`src/rtl/traffic_pkg.sv`:
```
// Shared controller/signal-head definitions: light codes, monitor phases,
// fault codes and one-hot lamp patterns.
package traffic_pkg;

    typedef enum logic [1:0] {
        OFF = 2'd0,
        GRN = 2'd1,
        YEL = 2'd2,
        RED = 2'd3
    } light_t;

    typedef enum logic [2:0] {
        ST_INIT,
        ST_G_R,
        ST_Y_R,
        ST_R_G,
        ST_R_Y,
        ST_FAULT
    } phase_t;

    localparam logic [2:0] FC_NONE      = 3'd0;
    localparam logic [2:0] FC_ILLEGAL   = 3'd1;
    localparam logic [2:0] FC_SEQ       = 3'd2;
    localparam logic [2:0] FC_YEL_SHORT = 3'd3;
    localparam logic [2:0] FC_YEL_LONG  = 3'd4;
    localparam logic [2:0] FC_GRN_LONG  = 3'd5;

    localparam logic [2:0] LAMP_OFF = 3'b000;
    localparam logic [2:0] LAMP_GRN = 3'b001;
    localparam logic [2:0] LAMP_YEL = 3'b010;
    localparam logic [2:0] LAMP_RED = 3'b100;

    // {main, side} code pairs
    localparam logic [3:0] PAIR_OFF = {OFF, OFF};
    localparam logic [3:0] PAIR_GR  = {GRN, RED};
    localparam logic [3:0] PAIR_YR  = {YEL, RED};
    localparam logic [3:0] PAIR_RG  = {RED, GRN};
    localparam logic [3:0] PAIR_RY  = {RED, YEL};

    // Tracked phase that displays a given pair; ST_INIT means "not a legal phase pair".
    function automatic phase_t pair_phase(input logic [3:0] pair);
        case (pair)
            PAIR_GR: return ST_G_R;
            PAIR_YR: return ST_Y_R;
            PAIR_RG: return ST_R_G;
            PAIR_RY: return ST_R_Y;
            default: return ST_INIT;
        endcase
    endfunction

    function automatic logic pair_legal(input logic [3:0] pair);
        return pair_phase(pair) != ST_INIT;
    endfunction

endpackage

```
`src/rtl/lamp_decoder.sv`:
```
// Light code to one-hot {red,yel,grn} lamp drive; flash mode forces a blinking red.
module lamp_decoder
    import traffic_pkg::*;
(
    input  logic [1:0] i_code,
    input  logic       i_flash,
    input  logic       i_blink,
    output logic [2:0] o_lamp
);

    always_comb begin
        o_lamp = LAMP_OFF;
        if (i_flash) begin
            o_lamp = {i_blink, 2'b00};
        end else begin
            case (light_t'(i_code))
                GRN:     o_lamp = LAMP_GRN;
                YEL:     o_lamp = LAMP_YEL;
                RED:     o_lamp = LAMP_RED;
                default: o_lamp = LAMP_OFF;
            endcase
        end
    end

endmodule

```
`src/rtl/light_phase_monitor.sv`:
```
// Signal-head receiver: registers controller light codes, checks the phase
// sequence and dwell limits, drives lamps, and latches a flashing-red fault.
module light_phase_monitor
    import traffic_pkg::*;
#(
    parameter int unsigned CNT_W      = 8,
    parameter int unsigned YEL_MIN    = 2,
    parameter int unsigned YEL_MAX    = 4,
    parameter int unsigned GRN_MAX    = 16,
    parameter int unsigned BLINK_HALF = 4
) (
    input  logic             clk,
    input  logic             reset,
    input  logic [1:0]       main_light,
    input  logic [1:0]       side_light,
    input  logic             fault_clr,
    output logic [2:0]       main_lamp,
    output logic [2:0]       side_lamp,
    output logic             fault,
    output logic [2:0]       fault_code,
    output logic [CNT_W-1:0] phase_time,
    output logic             phase_valid
);

    localparam logic [CNT_W-1:0] C_YEL_MIN = CNT_W'(YEL_MIN);
    localparam logic [CNT_W-1:0] C_YEL_MAX = CNT_W'(YEL_MAX);
    localparam logic [CNT_W-1:0] C_GRN_MAX = CNT_W'(GRN_MAX);
    localparam logic [CNT_W-1:0] C_BLK_END = CNT_W'(BLINK_HALF - 1);
    localparam logic [CNT_W-1:0] C_ONE     = CNT_W'(1);

    logic [3:0]       r_in_q;
    phase_t           r_state;
    logic [CNT_W-1:0] r_cnt;
    logic             r_from_init;
    logic [2:0]       r_code;
    logic [CNT_W-1:0] r_phase_time;
    logic             r_phase_valid;
    logic             r_blink;
    logic [CNT_W-1:0] r_blink_cnt;

    phase_t           w_state_nxt;
    logic [CNT_W-1:0] w_cnt_nxt;
    logic [CNT_W-1:0] w_cnt_inc;
    logic             w_from_init_nxt;
    logic [2:0]       w_code_nxt;
    logic             w_pv_nxt;
    logic [3:0]       w_cur_pair;
    logic [3:0]       w_next_pair;
    logic             w_is_yel;
    logic             w_flash;

    assign w_cnt_inc = (r_cnt == '1) ? r_cnt : r_cnt + 1'b1;

    always_ff @(posedge clk) begin
        if (reset) begin
            r_in_q        <= PAIR_OFF;
            r_state       <= ST_INIT;
            r_cnt         <= '0;
            r_from_init   <= 1'b0;
            r_code        <= FC_NONE;
            r_phase_time  <= '0;
            r_phase_valid <= 1'b0;
            r_blink       <= 1'b0;
            r_blink_cnt   <= '0;
        end else begin
            r_in_q        <= {main_light, side_light};
            r_state       <= w_state_nxt;
            r_cnt         <= w_cnt_nxt;
            r_from_init   <= w_from_init_nxt;
            r_code        <= w_code_nxt;
            r_phase_valid <= w_pv_nxt;
            if (w_pv_nxt)
                r_phase_time <= r_cnt;
            // Preloaded to 1 outside FAULT so the flash always starts lit.
            if (r_state != ST_FAULT) begin
                r_blink     <= 1'b1;
                r_blink_cnt <= '0;
            end else if (r_blink_cnt == C_BLK_END) begin
                r_blink     <= ~r_blink;
                r_blink_cnt <= '0;
            end else begin
                r_blink_cnt <= r_blink_cnt + 1'b1;
            end
        end
    end

    always_comb begin
        w_cur_pair  = PAIR_OFF;
        w_next_pair = PAIR_OFF;
        w_is_yel    = 1'b0;
        case (r_state)
            ST_G_R: begin w_cur_pair = PAIR_GR; w_next_pair = PAIR_YR; end
            ST_Y_R: begin w_cur_pair = PAIR_YR; w_next_pair = PAIR_RG; w_is_yel = 1'b1; end
            ST_R_G: begin w_cur_pair = PAIR_RG; w_next_pair = PAIR_RY; end
            ST_R_Y: begin w_cur_pair = PAIR_RY; w_next_pair = PAIR_GR; w_is_yel = 1'b1; end
            default: ;
        endcase
    end

    always_comb begin
        w_state_nxt     = r_state;
        w_cnt_nxt       = r_cnt;
        w_from_init_nxt = r_from_init;
        w_code_nxt      = r_code;
        w_pv_nxt        = 1'b0;
        case (r_state)
            ST_INIT: begin
                if (pair_legal(r_in_q)) begin
                    w_state_nxt     = pair_phase(r_in_q);
                    w_cnt_nxt       = C_ONE;
                    w_from_init_nxt = 1'b1;
                end else if (r_in_q != PAIR_OFF) begin
                    w_state_nxt = ST_FAULT;
                    w_code_nxt  = FC_ILLEGAL;
                end
            end
            ST_FAULT: begin
                if (fault_clr) begin
                    w_state_nxt = ST_INIT;
                    w_code_nxt  = FC_NONE;
                    w_cnt_nxt   = '0;
                end
            end
            default: begin
                if (r_in_q == w_cur_pair) begin
                    if (w_is_yel && r_cnt == C_YEL_MAX) begin
                        w_state_nxt = ST_FAULT;
                        w_code_nxt  = FC_YEL_LONG;
                    end else if (!w_is_yel && r_cnt == C_GRN_MAX) begin
                        w_state_nxt = ST_FAULT;
                        w_code_nxt  = FC_GRN_LONG;
                    end else begin
                        w_cnt_nxt = w_cnt_inc;
                    end
                end else if (r_in_q == w_next_pair) begin
                    // A phase entered from INIT is partial: no min-dwell check, no report.
                    if (w_is_yel && !r_from_init && r_cnt < C_YEL_MIN) begin
                        w_state_nxt = ST_FAULT;
                        w_code_nxt  = FC_YEL_SHORT;
                    end else begin
                        w_state_nxt     = pair_phase(w_next_pair);
                        w_cnt_nxt       = C_ONE;
                        w_from_init_nxt = 1'b0;
                        w_pv_nxt        = !r_from_init;
                    end
                end else if (pair_legal(r_in_q) || r_in_q == PAIR_OFF) begin
                    w_state_nxt = ST_FAULT;
                    w_code_nxt  = FC_SEQ;
                end else begin
                    w_state_nxt = ST_FAULT;
                    w_code_nxt  = FC_ILLEGAL;
                end
            end
        endcase
    end

    assign w_flash = (r_state == ST_FAULT);

    lamp_decoder u_main_dec (
        .i_code  (w_cur_pair[3:2]),
        .i_flash (w_flash),
        .i_blink (r_blink),
        .o_lamp  (main_lamp)
    );

    lamp_decoder u_side_dec (
        .i_code  (w_cur_pair[1:0]),
        .i_flash (w_flash),
        .i_blink (r_blink),
        .o_lamp  (side_lamp)
    );

    assign fault       = w_flash;
    assign fault_code  = r_code;
    assign phase_time  = r_phase_time;
    assign phase_valid = r_phase_valid;

endmodule
```
`config.mk`:
```
export PLATFORM = asap7
export DESIGN_NAME = light_phase_monitor
export DESIGN_NICKNAME = d
export VERILOG_FILES = /design/src/rtl/traffic_pkg.sv /design/src/rtl/lamp_decoder.sv /design/src/rtl/light_phase_monitor.sv
export SDC_FILE = /design/constraint.sdc
export NUM_CORES = 1
export LEC_CHECK = 0
export BUFFER_PORTS_ARGS = -buffer_cell BUFx2_ASAP7_75t_R
export CAP_MARGIN = 20
export CORE_MARGIN = 2.5
export CORE_UTILIZATION = 33
export CORNER = BC
export CTS_BUF_LIST = BUFx2_ASAP7_75t_R
export CTS_CLUSTER_DIAMETER = 5
export DETAILED_ROUTE_END_ITERATION = 7
export GPL_TIMING_DRIVEN = 0
export PLACE_DENSITY = 0.53
export REMOVE_ABC_BUFFERS = 1
export SYNTH_ARGS = -nofsm -noshare
export SYNTH_HDL_FRONTEND = slang
export SYNTH_SLANG_ARGS = --single-unit
```
`constraint.sdc`:
```
# times in ps, capacitances in fF
create_clock -name clk -period 260 [get_ports clk]
set_input_delay 13 -clock clk [delete_from_list [all_inputs] [get_ports clk]]
set_output_delay 13 -clock clk [all_outputs]
set_load 2 [all_outputs]
```
==> summary.md, run 1 <==
| Metric | Value |
|---|---|
| Result of the run | finished with violations |
| Failing checks | negative setup slack |
| First-pass GRT wire length | around 1.3 mm |
| Area leader, netlist | DFFHQNx1 |
| Crit share post-route | 101% |
| Worst VDD drop | 6410 uV |
| Netlist cell types | 39 |
| CTS buffer count | 5 |
| Final nets | 352 |
| Synth top area cells | DFFHQNx1 (29%), AND3x1 (4.7%), OA211x2 (4.7%) |
| GPL Wtd Cong | approximately 0.54 |
| Post-Layout Cell Count | 422 |
| Lkg Pwr | approximately 29 nW |
| H-Tree Depth | 2 |
| Largest net degree at the start of global routing | 23 |
| Worst relative slew slack | 65.1% |
| Post-Place Worst Slack | -86.8 ps |
| RR Endpoint | fault_code[2]$_SDFFE_PP0P_ |
| Sink Count | 37 |
| Worst Slack Setup Final | -2.08 ps |
| Top-count cell post-synth | DFFHQNx1 |
| Setup Viol. Count Final | 9 |
| Port Buffers | 25 |
| Core area | approximately 110 um2 |
| Clock power share | a little under 10% |
| Post-layout min period | between 200 and 300 ps |
| Arr. time, crit path | just under 300 ps |
| Startpoint types | register |
| Yosys reg bits | 37 |
| Net Sw Power | 0.000467 W |
| Routed WL | around 800 um |
| Critical path required time | 289 ps |
| All-Layer GR Usage | about 4% |
| Post-synth top cells | DFFHQNx1 (37), INVx1 (35), AND3x1 (20) |
| Skew final | around 4.2 ps |
| Hold_sp | side_light[0] |
| Sequential share of the synthesized area | 29.0% |
| # IOs | 26 |
| Fmax | around 3.8 GHz |
| N_diodes | 0 |
| Cell Int Power | just under 0.0007 W |
| Vias in the first global route | roughly 2,600 |
| DP Cell Count | approximately 380 |
| Critical-path cell list | BUFx6f > XOR2x2 > AND4x1 > AND5x1 > OR4x2 > NOR3x2 > BUFx6f > OR5x1 > OAI21x1 |
| Critical path type | reg2reg |
| Top cell family by delay on the critical path | simple AND/OR/NAND/NOR gates |
| CTS root buffer | BUFx2 |
| Netlist Area Pre-Place | between 30 and 40 um2 |
| Slew Limit Fails | 0 |
| Row count | 38 |
| Predominant post-synthesis flop cell | DFFHQNx1 |
| Routed Antenna Nets | 0 |
| HPWL after DPL | ~550 um |
| CP Max Fanout | 6 |
| Die height | approximately 16 um |
| Share of layout cells above drive strength 1 | a little over two fifths |
| R2R Path Start | r_state[1]$_SDFFE_PP0P_ |
| CTS tree | built |
| CTS max path bufs | 2 |
| Yosys warnings | 1 |
| Crit. End Element | register |
| Top cell type's share of synthesized area | 29.0% |
| WHS Path Cells | 4 |
| Drt first-iter violations | 48 |
| Final hold vios | 0 |
| Critical path buffers and inverters | 2 |
| Die X | 15.6 um |
| Clock latency at the later pin of the worst-skew pair | between 40 and 50 ps |
| Hold_ws | between 5 and 6 ps |
| Power density cells | between 20,000 and 30,000 nW/um2 |
| Via count | approximately 2,800 |
| Internal reg-to-reg setup slack | -2 ps |
| Reg2reg path depth | 9 |
| Post-Synthesis Cells | around 300 |
| Area grow syn2layout | 15.2% |
| Post-DR wirelength/cell | about 1.9 um |
| Max_cap viols | 0 |
| Hold worst-path end | r_in_q[0]$_SDFF_PP0_ |
| Most used cell, CP | BUFx6f |
| Flop pwr share | between 20 and 30% |
| Starting density of the core | between 30% and 40% |
| DRC violations left | 0 |
| Post-Syn Area per Cell | between 0.1 and 0.15 um2 |
| Worst hold path class | in2reg |
| RSZ-0062 raised after global routing | true |
| Pre-antenna DRT Iters | 4 |
| Slowest Stage Delay on Critical Path | between 50 and 60 ps |
| Combinational power share | 61.7% |
| Worst-Margin Slew | 112 ps |
| Clock transition at the registers of the reported paths | roughly 27 ps |
| Crit-path slowest cell | DFFHQNx2 |
| Vias per cell | about 6.6 |
| Die area | around 240 um2 |
| Async set-or-reset flop fraction in the synthesized netlist | 0% |
| Switching Fraction | 41.0% |
| Gr ovfl total | 0 |
-- metrics by stage --
stage	util, %	setup TNS [ps]	total power, W	cell area, um2
floorplan	-	-758	0.000826	34.7
global placement	35.9	-1574	0.000933	38.8
detailed placement	35.9	-1590	0.000933	38.8
CTS	39.3	0	0.00112	42.5
global route	39.6	-62.2	0.00118	42.8
finish	39.6	-7.82	0.00114	42.8
-- layer usage --
layer  wire (um)  global-route usage (%)  up-vias
M1             -                       -     1150
M2           317                    8.48     1507
M3           408                    8.30      118
M4            64                    1.49       17
M5            13                   0.537        0
M6             0                       0        0
M7             0                       0        -
-- state kept, by name (all words and copies together), names as in the netlist --
register     count
r_from_init      1
r_in_q           4
r_state          3
phase_valid      1
r_blink_cnt      8
phase_time       8
r_cnt            8
r_blink          1
fault_code       3
-- power by group through the flow --
| stage | Sequential [W] | Combinational (W) | Clock, W |
|---|---|---|---|
| after floorplan | 0.000348 | 0.000477 | 0 |
| after global placement | 0.000359 | 0.000574 | 0 |
| after detailed placement | 0.000359 | 0.000574 | 0 |
| after CTS | 0.000324 | 0.000685 | 0.000114 |
| after global routing | 0.000328 | 0.000737 | 0.000119 |
| final | 0.000326 | 0.000704 | 0.000110 |
-- logic make-up after synthesis --
family	share of synthesized area [%]
flops	29.0
buf+inv	10.7
compound gates	24.1
xor+xnor	3.02
simple gates	33.1
-- worst register-to-register path, stage by stage (launching register included) --
cell and delay [ps]:
DFFHQNx2 55, BUFx6f 18, XOR2x2 25, AND4x1 26
AND5x1 32, OR4x2 20, NOR3x2 14, BUFx6f 18
OR5x1 36, OAI21x1 7
-- worst max path at each step --
stage,startpoint,end,slack [ps],cells past startpoint
3_3_place_gp,r_state[2]$_SDFFE_PP0P_,phase_time[2]$_SDFFE_PP0P_,-86,7
3_5_place_dp,r_state[2]$_SDFFE_PP0P_,phase_time[2]$_SDFFE_PP0P_,-87,7
6_report,r_state[1]$_SDFFE_PP0P_,fault_code[2]$_SDFFE_PP0P_,-2,9
5_1_grt,r_state[1]$_SDFFE_PP0P_,fault_code[2]$_SDFFE_PP0P_,-7,9
2_1_floorplan,r_state[2]$_SDFFE_PP0P_,phase_time[0]$_SDFFE_PP0P_,-44,7
4_1_cts,r_state[1]$_SDFFE_PP0P_,fault_code[2]$_SDFFE_PP0P_,0.8,9
-- cell type report --
class | instances | area, um2
multi-input cells | 208 | 22.5
repair buffers | 58 | 5.07
fillers | 566 | 65.2
clock inverters | 3 | 0.219
well taps | 76 | 2.22
clock buffers | 5 | 0.365
flip-flops and latches | 37 | 10.9
inverters | 35 | 1.55
-- cell usage in the layout, fill, tap and decap left out, types with 3 or more instances in the layout --
cell type	count
BUFx2	39
INVx1	34
DFFHQNx1	29
AND3x1	20
AO21x1	18
AND2x2	17
NOR2x1	17
OA211x2	15
BUFx3	15
NAND2x1	14
AND4x1	13
OR3x1	12
OR2x2	8
OAI21x1	8
BUFx6f	8
OR4x1	7
DFFHQNx2	7
OR3x2	6
OA21x2	6
XOR2x2	6
AOI21x1	5
AOI211x1	5
AO32x1	5
OR5x1	3
-- what timing repair did --
action	CTS	global route
endpoints found under the setup margin	26	14
hold buffers	9	0
setup buffers	21	3
hold endpoints to repair	7	0
pin swaps	4	3
gates resized for setup	12	2
(Power assumes the default switching activity.)
==> inputs of run 2 (changes only) <==
--- a/config.mk
+++ b/config.mk
@@ -19,3 +19,4 @@
 export SYNTH_ARGS = -nofsm -noshare
 export SYNTH_HDL_FRONTEND = slang
 export SYNTH_SLANG_ARGS = --single-unit
+export TNS_END_PERCENT = 5
==> run 2 against run 1 <==
The flow still finishes with violations (negative setup slack). Power down 0.60%. Combinational power shrank 1%. Core utilization fell by 0.094 points. Register-to-register slack about the same. Flip-flop and latch count is the same. Worst hold slack lost 0.081 ps. First-iteration DRC count up 19%. Fmax decreased by 0.21%. Clock power hardly changed. Critical path depth is the same. Critical endpoint unchanged. Largest power group unchanged. Highest routed layer unchanged.
==> summary.md, run 2 (same netlist as run 1, synthesis figures left out) <==
| Metric | Value |
|---|---|
| Result of the run | finished with violations (unchanged) |
| Failing checks | negative setup slack (unchanged) |
| Lkg Pwr | 28.5 nW (about the same) |
| Post-Place Worst Slack | -86.8 ps (unchanged) |
| Most used cell, CP | BUFx6f (unchanged) |
| Net Sw Power | 0.000466 W (was 0.000467 W) |
| CTS buffer count | 5 (unchanged) |
| Setup Viol. Count Final | 10 (was 9) |
| Port Buffers | 25 (unchanged) |
| Commonest cells after routing, fill and taps aside | BUFx2 (39), INVx1 (34), DFFHQNx1 (30), AND3x1 (20), AO21x1 (18) (was BUFx2 (39), INVx1 (34), DFFHQNx1 (29), AND3x1 (20), AO21x1 (18)) |
| Hold_sp | side_light[0] (unchanged) |
| Hold worst-path end | r_in_q[0]$_SDFF_PP0_ (unchanged) |
| Routed Antenna Nets | 0 (unchanged) |
| Switching Fraction | 41.1% (was 41.0%) |
| DRC violations left | 0 (unchanged) |
| Critical path required time | 289 ps (about the same) |
| Hold_ws | 5.82 ps (was 5.90 ps) |
| Share of layout cells above drive strength 1 | 41.9% (was 42.5%) |
| Combinational power share | 61.5% (was 61.7%) |
| Reg2reg path depth | 9 (unchanged) |
| Critical path type | reg2reg (unchanged) |
| Die area | 244 um2 (unchanged) |
| WHS Path Cells | 4 (unchanged) |
| Routed WL | 802 um (was 804 um) |
| Post-DR wirelength/cell | 1.91 um (about the same) |
| First-pass GRT wire length | 1.29 mm (unchanged) |
| Clock transition at the registers of the reported paths | 27 ps (about the same) |
| Drt first-iter violations | 57 (was 48) |
| Slowest Stage Delay on Critical Path | 55 ps (about the same) |
| Vias per cell | 6.69 (was 6.62) |
| Setup TNS | -13.3 ps (was -7.82 ps) |
| Power density cells | 26,500 nW/um2 (was 26,600 nW/um2) |
| Starting density of the core | 34.4% (unchanged) |
| Worst VDD drop | 6440 uV (was 6410 uV) |
| Number of fill cells | 565 (was 566) |
| Design Power | 0.00113 W (was 0.00114 W) |
| CP Max Fanout | 6 (unchanged) |
| RR Endpoint | fault_code[2]$_SDFFE_PP0P_ (unchanged) |
| Core area | 108 um2 (unchanged) |
| Final nets | 350 (was 352) |
| Register area | 10.9 um2 (about the same) |
| Max_cap viols | 0 (unchanged) |
| Area grow syn2layout | 14.9% (was 15.2%) |
| Internal reg-to-reg setup slack | -3 ps (was -2 ps) |
| H-Tree Depth | 2 (unchanged) |
| Gr ovfl total | 0 (unchanged) |
| Arr. time, crit path | 292 ps (was 291 ps) |
| Worst Slack Setup Final | -2.64 ps (was -2.08 ps) |
| Pre-antenna DRT Iters | 4 (unchanged) |
| Die height | 15.6 um (unchanged) |
| GPL Wtd Cong | 0.535 (unchanged) |
| CTS root buffer | BUFx2 (unchanged) |
| Die X | 15.6 um (unchanged) |
| Flop pwr share | 28.7% (was 28.6%) |
| Crit-path slowest cell | DFFHQNx2 (unchanged) |
| Row count | 38 (unchanged) |
| # IOs | 26 (unchanged) |
| Largest net degree at the start of global routing | 23 (unchanged) |
| Post-layout min period | 263 ps (was 262 ps) |
| Worst relative slew slack | 65.0% (was 65.1%) |
| Startpoint types | register (unchanged) |
| Clock latency at the later pin of the worst-skew pair | 40 ps (about the same) |
| Crit share post-route | 101% (about the same) |
| Skew final | 3.83 ps (was 4.21 ps) |
| Clock power share | 9.8% (was 9.7%) |
| Via count | 2,810 (was 2,792) |
| CTS tree | built (unchanged) |
| HPWL after DPL | 548 um (unchanged) |
| Slew Limit Fails | 0 (unchanged) |
| Vias in the first global route | 2,647 (unchanged) |
| Fmax | 3.81 GHz (was 3.82 GHz) |
| Commonest non-fill, non-tap cell in the layout | BUFx2 (unchanged) |
| RSZ-0062 raised after global routing | true (unchanged) |
| CTS max path bufs | 2 (unchanged) |
| Worst-Margin Slew | 112 ps (about the same) |
| Critical-path cell list | BUFx6f > XOR2x2 > AND4x1 > AND5x1 > OR4x2 > NOR3x2 > BUFx6f > OR5x1 > OAI21x1 (unchanged) |
| Cell Int Power | 0.000667 W (was 0.000672 W) |
| Final hold vios | 0 (unchanged) |
| Sink Count | 37 (unchanged) |
| Crit. End Element | register (unchanged) |
| R2R Path Start | r_state[1]$_SDFFE_PP0P_ (unchanged) |
| All-Layer GR Usage | 3.91% (unchanged) |
| Worst hold path class | in2reg (unchanged) |
| N_diodes | 0 (unchanged) |
| Area of the multi-input gates | 22.6 um2 (was 22.5 um2) |
[run 2: cell count changes in the layout (fill, tap and decap cells not counted)]
cell | before | now
OR2x2 | 8 | 7
BUFx3 | 15 | 13
OR2x6 | 0 | 1
DFFHQNx1 | 29 | 30
DFFHQNx2 | 7 | 6
[run 2: worst max-delay path by stage]
stage | from | end
2_1_floorplan | r_state[2]$_SDFFE_PP0P_ | phase_time[0]$_SDFFE_PP0P_
3_3_place_gp | r_state[2]$_SDFFE_PP0P_ | phase_time[2]$_SDFFE_PP0P_
3_5_place_dp | r_state[2]$_SDFFE_PP0P_ | phase_time[2]$_SDFFE_PP0P_
4_1_cts | r_state[1]$_SDFFE_PP0P_ | fault_code[2]$_SDFFE_PP0P_
5_1_grt | r_state[1]$_SDFFE_PP0P_ | fault_code[2]$_SDFFE_PP0P_
6_report | r_state[1]$_SDFFE_PP0P_ | fault_code[2]$_SDFFE_PP0P_
[run 2: final cells by class]
type | instances | share of cell area (%)
timing repair buffer | 56 | 11.5
tap | 76 | 5.19
clock inverter | 3 | 0.512
multi-input combinational | 208 | 52.8
inverter | 35 | 3.62
sequential | 37 | 25.5
clock buffer | 5 | 0.853
[run 2: per-stage QoR]
step	util, %	instance area [um2]	instances
6_report	39.6	42.7	420
3_5_place_dp	35.9	38.8	381
3_3_place_gp	35.9	38.8	381
4_1_cts	39.3	42.5	419
5_1_grt	39.6	42.7	420
2_1_floorplan	-	34.7	280
[run 2: power by group through the flow]
| stage | sequential, W | clock [W] | combinational (W) |
|---|---|---|---|
| 4_1_cts | 0.000324 | 0.000114 | 0.000685 |
| 5_1_grt | 0.000327 | 0.000119 | 0.000730 |
| 6_report | 0.000325 | 0.000111 | 0.000697 |
| 3_3_place_gp | 0.000359 | 0 | 0.000574 |
| 2_1_floorplan | 0.000348 | 0 | 0.000477 |
| 3_5_place_dp | 0.000359 | 0 | 0.000574 |
[run 2: repair_timing]
| action | 4_1_cts | 5_1_grt |
|---|---|---|
| gates resized for setup | 12 | 2 |
| setup buffers | 21 | 1 |
| hold endpoints to repair | 7 | 0 |
| setup endpoints to repair | 26 | 14 |
| hold buffers | 9 | 0 |
| pin swaps | 4 | 6 |
[run 2: layer usage]
layer | up-vias | global-route usage [%] | part of all wire, % | routed length (um)
M3 | 107 | 8.30 | 51 | 410
M4 | 17 | 1.49 | 7.2 | 58
M5 | 0 | 0.537 | 1.6 | 13
M7 | - | 0 | 0 | 0
M6 | 0 | 0 | 0 | 0
M1 | 1146 | - | - | -
M2 | 1540 | 8.48 | 40 | 320
[run 2: worst max-delay path: cells and delay by family (launching register included)]
kind	cells	cell delay, ps
xor gates and xnor gates	1	25
and+or+nand+nor	5	127
AOI/OAI and AO/OA	1	7
buffers and inverters	2	36
DFF	1	55
==> inputs of run 3 (changes only) <==
==> constraint.sdc (replaced) <==
# times in ps, capacitances in fF
create_clock -name clk -period 225 [get_ports clk]
set_input_delay 11.25 -clock clk [delete_from_list [all_inputs] [get_ports clk]]
set_output_delay 11.25 -clock clk [all_outputs]
set_load 2 [all_outputs]
==> run 3 against run 2 <==
The run still ends with negative setup slack unresolved. Highest routed layer unchanged. Global-route usage hardly changed. Combinational power rose by 17%. Flip-flop and latch count unchanged. Final cell count increased by 0.24%. Sequential share of layout area is 0.096 points lower. Clock power is 15% higher. Largest power group unchanged. Register-to-register slack got worse by 33 ps.
==> summary.md, run 3 (same netlist as run 1, synthesis figures left out) <==
| Metric | Value |
|---|---|
| Slew Limit Fails | 0 (unchanged) |
| Vias per cell | 6.69 (about the same) |
| DRC violations left | 0 (unchanged) |
| Post-Layout Cell Count | 421 (was 420) |
| Die area | 244 um2 (unchanged) |
| Row count | 38 (unchanged) |
| Die X | 15.6 um (unchanged) |
| Worst-Margin Slew | 115 ps (was 112 ps) |
| Largest net degree at the start of global routing | 23 (unchanged) |
| Worst VDD drop | 7520 uV (was 6440 uV) |
| Core area | 108 um2 (unchanged) |
| Post-DR wirelength/cell | 1.90 um (was 1.91 um) |
| Final hold vios | 0 (unchanged) |
| Post-placement cell area | 38.8 um2 (unchanged) |
| N_diodes | 0 (unchanged) |
| Starting density of the core | 34.4% (unchanged) |
| Clock transition at the registers of the reported paths | 27 ps (about the same) |
| Final nets | 351 (was 350) |
| All-Layer GR Usage | 3.94% (was 3.91%) |
| CTS root buffer | BUFx2 (unchanged) |
| Arr. time, crit path | 290 ps (was 292 ps) |
| Setup TNS | -636 ps (was -13.3 ps) |
| Pre-antenna DRT Iters | 4 (unchanged) |
| GPL Wtd Cong | 0.535 (unchanged) |
| CP Capture Point | fault_code[2]$_SDFFE_PP0P_ (unchanged) |
| Result of the run | finished with violations (unchanged) |
| WL M4 | 57 um (was 58 um) |
| Design Power | 0.00132 W (was 0.00113 W) |
| Internal reg-to-reg setup slack | -36 ps (was -3 ps) |
| CTS tree | built (unchanged) |
| First-pass GRT wire length | 1.30 mm (was 1.29 mm) |
| Drt first-iter violations | 69 (was 57) |
| Routed Antenna Nets | 0 (unchanged) |
| CP Max Fanout | 6 (unchanged) |
| Gr ovfl total | 0 (unchanged) |
| Crit path from | r_state[1]$_SDFFE_PP0P_ (unchanged) |
| RR Endpoint | fault_code[2]$_SDFFE_PP0P_ (unchanged) |
| Lkg Pwr | 28.8 nW (was 28.5 nW) |
| Crit. End Element | register (unchanged) |
| Worst hold path class | in2reg (unchanged) |
| DR WL M3 | 413 um (was 410 um) |
| Reg2reg path depth | 9 (unchanged) |
| Fmax | 3.83 GHz (was 3.81 GHz) |
| Skew final | 4.12 ps (was 3.83 ps) |
| Worst relative slew slack | 64.1% (was 65.0%) |
| Clock latency at the later pin of the worst-skew pair | 40 ps (about the same) |
| Routed WL | 802 um (unchanged) |
| Commonest cells after routing, fill and taps aside | BUFx2 (40), INVx1 (33), DFFHQNx1 (29), AND3x1 (20), AO21x1 (18) (was BUFx2 (39), INVx1 (34), DFFHQNx1 (30), AND3x1 (20), AO21x1 (18)) |
| R2R Path Start | r_state[1]$_SDFFE_PP0P_ (unchanged) |
| Wl on M2 | 317 um (was 320 um) |
| Sink Count | 37 (unchanged) |
| Share of layout cells above drive strength 1 | 42.9% (was 41.9%) |
| Power density cells | 30,700 nW/um2 (was 26,500 nW/um2) |
| H-Tree Depth | 2 (unchanged) |
| CTS max path bufs | 2 (unchanged) |
| Die height | 15.6 um (unchanged) |
| Area grow syn2layout | 15.5% (was 14.9%) |
| Vias in the first global route | 2,651 (was 2,647) |
| Failing checks | negative setup slack (unchanged) |
| Port Buffers | 25 (unchanged) |
| Hold_ws | 4.21 ps (was 5.82 ps) |
| Setup Viol. Count Final | 24 (was 10) |
| DP Cell Count | 381 (unchanged) |
| Critical path required time | 254 ps (was 289 ps) |
| Design area | 43.0 um2 (was 42.7 um2) |
| Hold_sp | side_light[0] (unchanged) |
| Via count | 2,818 (was 2,810) |
| RSZ-0062 raised after global routing | true (unchanged) |
| # IOs | 26 (unchanged) |
| Commonest non-fill, non-tap cell in the layout | BUFx2 (unchanged) |
| Startpoint types | register (unchanged) |
| HPWL after DPL | 548 um (unchanged) |
| Crit share post-route | 116% (was 101%) |
| CTS buffer count | 5 (unchanged) |
| Max_cap viols | 0 (unchanged) |
| Post-layout min period | 261 ps (was 263 ps) |
| Worst Slack Setup Final | -36.1 ps (was -2.64 ps) |
| Critical path type | reg2reg (unchanged) |
run 3: where the power goes:
group / total [W] / internal, W / switching, W
sequential: 0.000376 / 0.000330 / 0.0000461
clock: 0.000128 / 0.0000371 / 0.0000907
combinational: 0.000815 / 0.000409 / 0.000407
total: 0.00132 / 0.000776 / 0.000543
run 3: worst min path at each step:
stage,to,cells after the start
after global placement,r_in_q[0]$_SDFF_PP0_,2
after detailed placement,r_in_q[1]$_SDFF_PP0_,2
after global routing,r_in_q[1]$_SDFF_PP0_,4
final,r_in_q[0]$_SDFF_PP0_,4
after CTS,r_in_q[0]$_SDFF_PP0_,4
after floorplan,fault_code[0]$_SDFFE_PP0P_,1
run 3: layout make-up:
class                           count  area [um2]
Clock buffer                        5       0.365
Clock inverter                      3       0.219
Fill cell                         570        65.1
Inverter                           35        1.56
Multi-Input combinational cell    208        22.7
Sequential cell                    37        10.9
Tap cell                           76        2.22
Timing Repair Buffer               57        4.97
run 3: layer usage:
| layer | up-vias | global-route usage [%] | part of all wire (%) |
|---|---|---|---|
| M1 | 1148 | - | - |
| M2 | 1536 | 8.57 | 40 |
| M3 | 117 | 8.33 | 51 |
| M4 | 17 | 1.49 | 7.1 |
| M5 | 0 | 0.537 | 1.6 |
| M6 | 0 | 0 | 0 |
| M7 | - | 0 | 0 |
run 3: metrics by stage:
stage,util (%),setup WS (ps)
2_1_floorplan,-,-78.7
3_3_place_gp,35.9,-121
3_5_place_dp,35.9,-122
4_1_cts,39.5,-33.7
5_1_grt,39.8,-41.3
6_report,39.8,-36.1
run 3: repair_timing:
item,in CTS,in global routing
setup buffers,21,1
cloned,0,0
endpoints found under the setup margin,34,24
pin swaps,11,5
hold endpoints to repair,7,0
hold buffers,10,0
gates resized for setup,14,4
run 3: worst max-delay path: stages (launching register included):
cell and delay, ps:
DFFHQNx2 55, BUFx6f 18, XOR2x2 25, AND4x1 25, AND5x1 32, OR4x2 19
NOR3x2 13, BUFx6f 18, OR5x1 36, OAI21x1 7
